File: config.mk
export PLATFORM = asap7
export DESIGN_NAME = decoder_unit_flat
export DESIGN_NICKNAME = d
export VERILOG_FILES = /design/src/rtl/decoder_if.sv /design/src/rtl/decoder_unit.sv /design/src/flat_wrapper.sv
export SDC_FILE = /design/constraint.sdc
export NUM_CORES = 1
export LEC_CHECK = 0
export ABC_CLOCK_PERIOD_IN_PS = 327
export BUFFER_PORTS_ARGS = -buffer_cell BUFx3_ASAP7_75t_R
export CAP_MARGIN = 15
export CORE_MARGIN = 1
export CORE_UTILIZATION = 30
export CORNER = TC
export CTS_BUF_LIST = BUFx8_ASAP7_75t_R
export CTS_CLUSTER_DIAMETER = 50
export DETAILED_ROUTE_END_ITERATION = 16
export HOLD_SLACK_MARGIN = 12.0
export PLACE_DENSITY_LB_ADDON = 0.2
export SLEW_MARGIN = 20
export SYNTH_ARGS = -nofsm -noshare
export SYNTH_HDL_FRONTEND = slang
export SYNTH_SLANG_ARGS = --single-unit
File: constraint.sdc
# times in ps, capacitances in fF
create_clock -name clk -period 327 [get_ports clk]
set_input_delay 16.35 -clock clk [delete_from_list [all_inputs] [get_ports clk]]
set_output_delay 16.35 -clock clk [all_outputs]
set_load 3 [all_outputs]
File: src/rtl/decoder_if.sv
// Digit/segment bundle between the timer logic and one 7-segment decoder.
// The master drives the digit code and controls; the slave returns segments.
interface decoder_if;
   logic       enable;
   logic       lamp_test;
   logic [3:0] binary_in;
   logic [6:0] decoder_out;
   logic       valid_out;

   modport master (
      output enable, lamp_test, binary_in,
      input  decoder_out, valid_out
   );

   modport slave (
      input  enable, lamp_test, binary_in,
      output decoder_out, valid_out
   );
endinterface

File: src/rtl/decoder_unit.sv
// Registered BCD/hex to 7-segment decoder (bit6=a .. bit0=g), one-clock latency.
// Segment polarity is applied before the output register, so reset/blank/lamp follow it.
module decoder_unit #(
   parameter bit HEX_EN     = 1'b0,
   parameter bit ACTIVE_LOW = 1'b0
) (
   input  logic      clk,
   input  logic      rst,
   decoder_if.slave  bus
);

   localparam logic [6:0] POL       = {7{ACTIVE_LOW}};
   localparam logic [6:0] SEG_BLANK = 7'b000_0000 ^ POL;
   localparam logic [6:0] SEG_ALL   = 7'b111_1111 ^ POL;

   logic [6:0] dec_seg;
   logic       dec_valid;

   // NOTE: every output of a combinational block gets a default first, otherwise unlisted paths infer latches.
   always_comb begin
      dec_seg   = 7'b000_0000;
      dec_valid = 1'b1;
      case (bus.binary_in)
         4'h0: dec_seg = 7'b111_1110;
         4'h1: dec_seg = 7'b011_0000;
         4'h2: dec_seg = 7'b110_1101;
         4'h3: dec_seg = 7'b111_1001;
         4'h4: dec_seg = 7'b011_0011;
         4'h5: dec_seg = 7'b101_1011;
         4'h6: dec_seg = 7'b101_1111;
         4'h7: dec_seg = 7'b111_0000;
         4'h8: dec_seg = 7'b111_1111;
         4'h9: dec_seg = 7'b111_1011;
         4'hA: dec_seg = 7'b111_0111;
         4'hB: dec_seg = 7'b001_1111;
         4'hC: dec_seg = 7'b100_1110;
         4'hD: dec_seg = 7'b011_1101;
         4'hE: dec_seg = 7'b100_1111;
         4'hF: dec_seg = 7'b100_0111;
         default: begin
            dec_seg   = 7'b000_0000;
            dec_valid = 1'b0;
         end
      endcase
      // Letters are only displayable when hex mode is built in.
      if (!HEX_EN && (bus.binary_in > 4'd9)) begin
         dec_seg   = 7'b000_0000;
         dec_valid = 1'b0;
      end
   end

   // NOTE: registers are updated with non-blocking assignments so all flops sample pre-edge values together.
   always_ff @(posedge clk or posedge rst) begin
      if (rst) begin
         bus.decoder_out <= SEG_BLANK;
         bus.valid_out   <= 1'b0;
      end else if (bus.lamp_test) begin
         bus.decoder_out <= SEG_ALL;
         bus.valid_out   <= 1'b0;
      end else if (bus.enable) begin
         bus.decoder_out <= dec_seg ^ POL;
         bus.valid_out   <= dec_valid;
      end
   end

endmodule

File: src/flat_wrapper.sv
// flat-port wrapper written by rule: the top's interface ports become plain ports
module decoder_unit_flat 
#(
   parameter bit HEX_EN     = 1'b0,
   parameter bit ACTIVE_LOW = 1'b0
)
  (clk, rst, bus_enable, bus_lamp_test, bus_binary_in, bus_decoder_out, bus_valid_out);
  decoder_if bus_i ();
  input  logic clk;
  input  logic rst;
  input wire logic [$bits(bus_i.enable)-1:0] bus_enable;
  input wire logic [$bits(bus_i.lamp_test)-1:0] bus_lamp_test;
  input wire logic [$bits(bus_i.binary_in)-1:0] bus_binary_in;
  output wire logic [$bits(bus_i.decoder_out)-1:0] bus_decoder_out;
  output wire logic [$bits(bus_i.valid_out)-1:0] bus_valid_out;
  assign bus_i.enable = bus_enable;
  assign bus_i.lamp_test = bus_lamp_test;
  assign bus_i.binary_in = bus_binary_in;
  assign bus_decoder_out = bus_i.decoder_out;
  assign bus_valid_out = bus_i.valid_out;
  decoder_unit #(.HEX_EN(HEX_EN), .ACTIVE_LOW(ACTIVE_LOW)) u_core (.clk(clk), .rst(rst), .bus(bus_i));
endmodule
### Yosys cells after proc, flatten, opt, wreduce, memory -nomap -nowiden

Memory sizes are Yosys's and may differ from the RTL's.
Cells that the tools add are included.

* $add $sub $neg: 0
* multiply operators: 0
* divide/modulo/power cells: 0
* $lt $le $gt $ge: 1
* equal/unequal tests: 0
* shifts and indexed selects: 0
* mux-type cells: 6
* bitwise operators: 0
* reductions and logical operators: 1

Operators by type and width (count)
* $mux W7: 3
* $gt A4 B4 Y1 const B: 1
* $mux W1: 3
* $reduce_bool A2 Y1: 1

* register bits: 8
* bits in latches: 0
* memory bits (writable): 0
* ROM bits: 112
* input bits: 8
* output and inout bits: 8
* logic and storage cells: 11
* memories: 1

Memory list
* (name not given): words 16, bits a word 7, read ports 1, clocked after Yosys merged registers in 0, write ports 0, RTL line decoder_unit.sv:23 `case (bus.binary_in)`

### Longest topological paths before layout

* word-level depth: 4
* depth in mapped cells: 5
* gate-level depth less buffers: 4

### Least setup slack after synthesis

Ideal clock, no wire load.

* path kind: input -> register
* start point: input port bus_enable
* end point: register u_core.bus.decoder_out[5] (netlist name)
* setup time: 25.2 ps
* data arrival time: 117.0 ps
* data required time: 301.8 ps
* slack: 184.8 ps
* cell stages on the path: 4
* buffers on the path: 1
* path through: BUFx2 > AND2x2 > OA211x2 > AOI21x1

* longest elaborated chain between the ends: 1

Ends and longest elaborated chain
* start: declaration: RTL line flat_wrapper.sv:11 `input wire logic [$bits(bus_i.enable)-1:0] bus_enable;`
* $reduce_bool A2 Y1 (no source line)

No other way between the ends.
A chain may end at the register's enable or synchronous reset.

### Worst setup path in the final report

* start point: register u_core.bus.decoder_out[3] (netlist name)
* end point: output port bus_decoder_out[3]

RTL lines
* end: declaration: RTL line flat_wrapper.sv:14 `output wire logic [$bits(bus_i.decoder_out)-1:0] bus_decoder_out;`

No word-level cell between the ends.

==> metrics <==
cts hold-fix bufs=4; endpoint type of the worst setup path=primary output; number of cells traversed by the worst hold path=3; post-route fraction of the period consumed by the critical path=47.9%; Die Wd=7.13 um; wire length of the first global-routing pass=246 um; vias per cell=4.88; portion of synthesized cell area occupied by the leading cell type=38.4%; pin count of the biggest net entering global routing=13; Gate Count Post-Synth=62; RR Endpoint=u_core.bus.valid_out; Starting Density=32.0%; Final #Nets=97; Worst Reg2Reg Path Length in Cells=3; HPWL after detailed placement=115 um; Core ar.=24.7 um2; family with the most delay on the worst path=flip-flops; worst IR drop on VDD=3500 uV; global-route total usage across every layer=3.92%; number of pins exceeding their max-slew limit in the final report=0; number of global-route vias before repair=580; start point of the worst hold path=bus_binary_in[3]; total vias in the final route=600; post-CTS setup buffer count=0; buffers added on ports=15; clock input transition at the sequential cells of the worst setup and hold paths=10 ps; Clock Sink Count=8; proportion of synthesized chip area in sequential cells=38.4%; arrival time reported for the critical path endpoint=140 ps; post-route clock skew=0 ps; cell row count=18; cell types with the largest area share after synthesis=DFFASRHQNx1 (38%), INVx1 (7.8%), AO21x1 (6.7%), NAND2x1 (6.7%), OA211x2 (5.9%); I/O pins=16; Syn Area/Cell=0.127 um2; Routed WL per cell=1.13 um; crit path cell chain=INVx1, BUFx3; leakage power summed over all cells=7.86 nW; CP Buf/Inv Count=2; die footprint=50.8 um2; total DRC errors in the routed layout=0; post-synthesis register bit count=8; TNS Setup=0 ps; max-capacitance violation count=0; FF-to-FF Start=u_core.bus.valid_out; Fin. Hold Viols=0; category of the most critical setup path=flip-flop to primary output; commonest cells after routing, fill and taps aside=BUFx3 (15), INVx1 (14), DFFASRHQNx1 (8), TIEHIx1 (8); number of warnings printed during yosys synthesis=1; max-slew headroom at the worst pin=78.5%; global route total overflow=0; number of CTS-inserted buffers=3; unrepaired setup endpoints after global routing=no; overall die height=7.13 um; most common cell after layout, fill and taps aside=BUFx3; final cell count without fillers=123; number of resized instances in the post-cts repair step=0; number of cells after detailed placement=116; endpoint with the worst hold slack=u_core.bus.valid_out; library cell occupying the most area in the post-synthesis netlist=DFFASRHQNx1; cell with the largest stage delay on the worst path=DFFASRHQNx1; result of the run=complete, no violations; n_diodes=0; CTS tree=done; sort of element at the start of the critical path=flip-flop; max incr delay on CP=63 ps; proportion of layout cells with a drive suffix above 1=41.4%; deepest clock path buffer count=2; H-tree levels=1; largest fanout on the critical path=2; Total Routed Length=139 um; count of different cell masters after synthesis=21; Final Setup Violations=0; final critical-path required period=157 ps; Root Driver=BUFx8; clock network latency to the later pin of the worst-skew pair=41 ps; layout overhead on the synthesized area=38.4%; antenna violation net count after detailed routing=0; global placer's final weighted congestion=0.457; Register-to-Register Setup Slack=198 ps; Worst EP required=311 ps; highest achievable clock rate=6390 MHz; type of the worst min-delay path=input port to flip-flop; synthesized cell area=7.89 um2; Iter 0 DRT Violations=21; PD cells=8420 nW/um2; first-pass iteration count of the detailed router=2; Least-Margin Pin Slew=68.8 ps
registers in the layout (all words and copies together) (netlist names):
register / count
u_core.bus.decoder_out: 7
u_core.bus.valid_out: 1
metal layers:
layer | GRT usage, % | routed length (um)
M7 | 0 | 0
M2 | 8.63 | 55
M4 | 1.34 | 11
M3 | 6.29 | 59
M5 | 3.33 | 12
M6 | 0 | 0
layout make-up:
class,count,area (um2)
sequential,8,3.03
multi-input combinational,35,3.75
inverter,14,0.612
tap,36,1.05
clock buffer,3,0.525
fill,161,13.7
timing repair buffer,19,1.60
tie,8,0.350
report_power, final:
group / switching, mW / total [mW] / internal [mW] / leakage, nW
combinational: 0.0115 / 0.0220 / 0.0105 / 5.59
clock: 0.0104 / 0.0413 / 0.0309 / 0.716
sequential: 0.00118 / 0.0286 / 0.0274 / 1.55
logic make-up after synthesis:
logic type / synth area share (%)
AOI/OAI and AO/OA: 32.3
buffers and inverters: 13.5
DFF: 38.4
other: 0.555
and+or+nand+nor: 15.2
worst register-to-register path, stage by stage, from the launching register on:
cell and delay (ps):
DFFASRHQNx1 54, INVx1 16, OA21x2 23, OA21x2 21
through the flow:
| stage | instance area [um2] | util (%) | worst slack (ps) | hold slack (ps) | total power, mW |
|---|---|---|---|---|---|
| 2_1_floorplan | 8.19 | - | 185 | 11.9 | 0.0447 |
| 5_1_grt | 10.9 | 44.3 | 166 | 19.3 | 0.0949 |
| 3_5_place_dp | 10.1 | 41.0 | 162 | 32.7 | 0.0505 |
| 4_1_cts | 10.9 | 44.3 | 169 | 16.6 | 0.0927 |
| 6_report | 10.9 | 44.3 | 170 | 17.3 | 0.0919 |
| 3_3_place_gp | 10.1 | 41.0 | 164 | 32.1 | 0.0503 |
synthesized netlist by cell type:
cell	count
OR3x1	1
INVx1	14
AND2x2	2
BUFx6f	2
OR4x2	1
AO221x2	2
AOI21x1	3
AOI22x1	1
NAND2x1	6
AO21x1	6
OAI21x1	1
BUFx2	1
OA21x2	4
OA31x2	1
BUFx3	1
NOR2x1	1
DFFASRHQNx1	8
AND3x1	1
AND5x1	1
TIEHIx1	1
OA211x2	4
how the worst max path moves through the flow:
stage	startpoint	to	slack [ps]	cells after the start
after floorplan	bus_enable	u_core.bus.decoder_out[5]	185	4
after global placement	bus_binary_in[2]	u_core.bus.decoder_out[4]	164	5
after detailed placement	bus_binary_in[2]	u_core.bus.decoder_out[4]	162	5
after CTS	u_core.bus.decoder_out[3]	bus_decoder_out[3]	169	2
after global routing	u_core.bus.decoder_out[3]	bus_decoder_out[3]	166	2
final	u_core.bus.decoder_out[3]	bus_decoder_out[3]	170	2
Note: power is estimated with default switching activity, not from simulation.
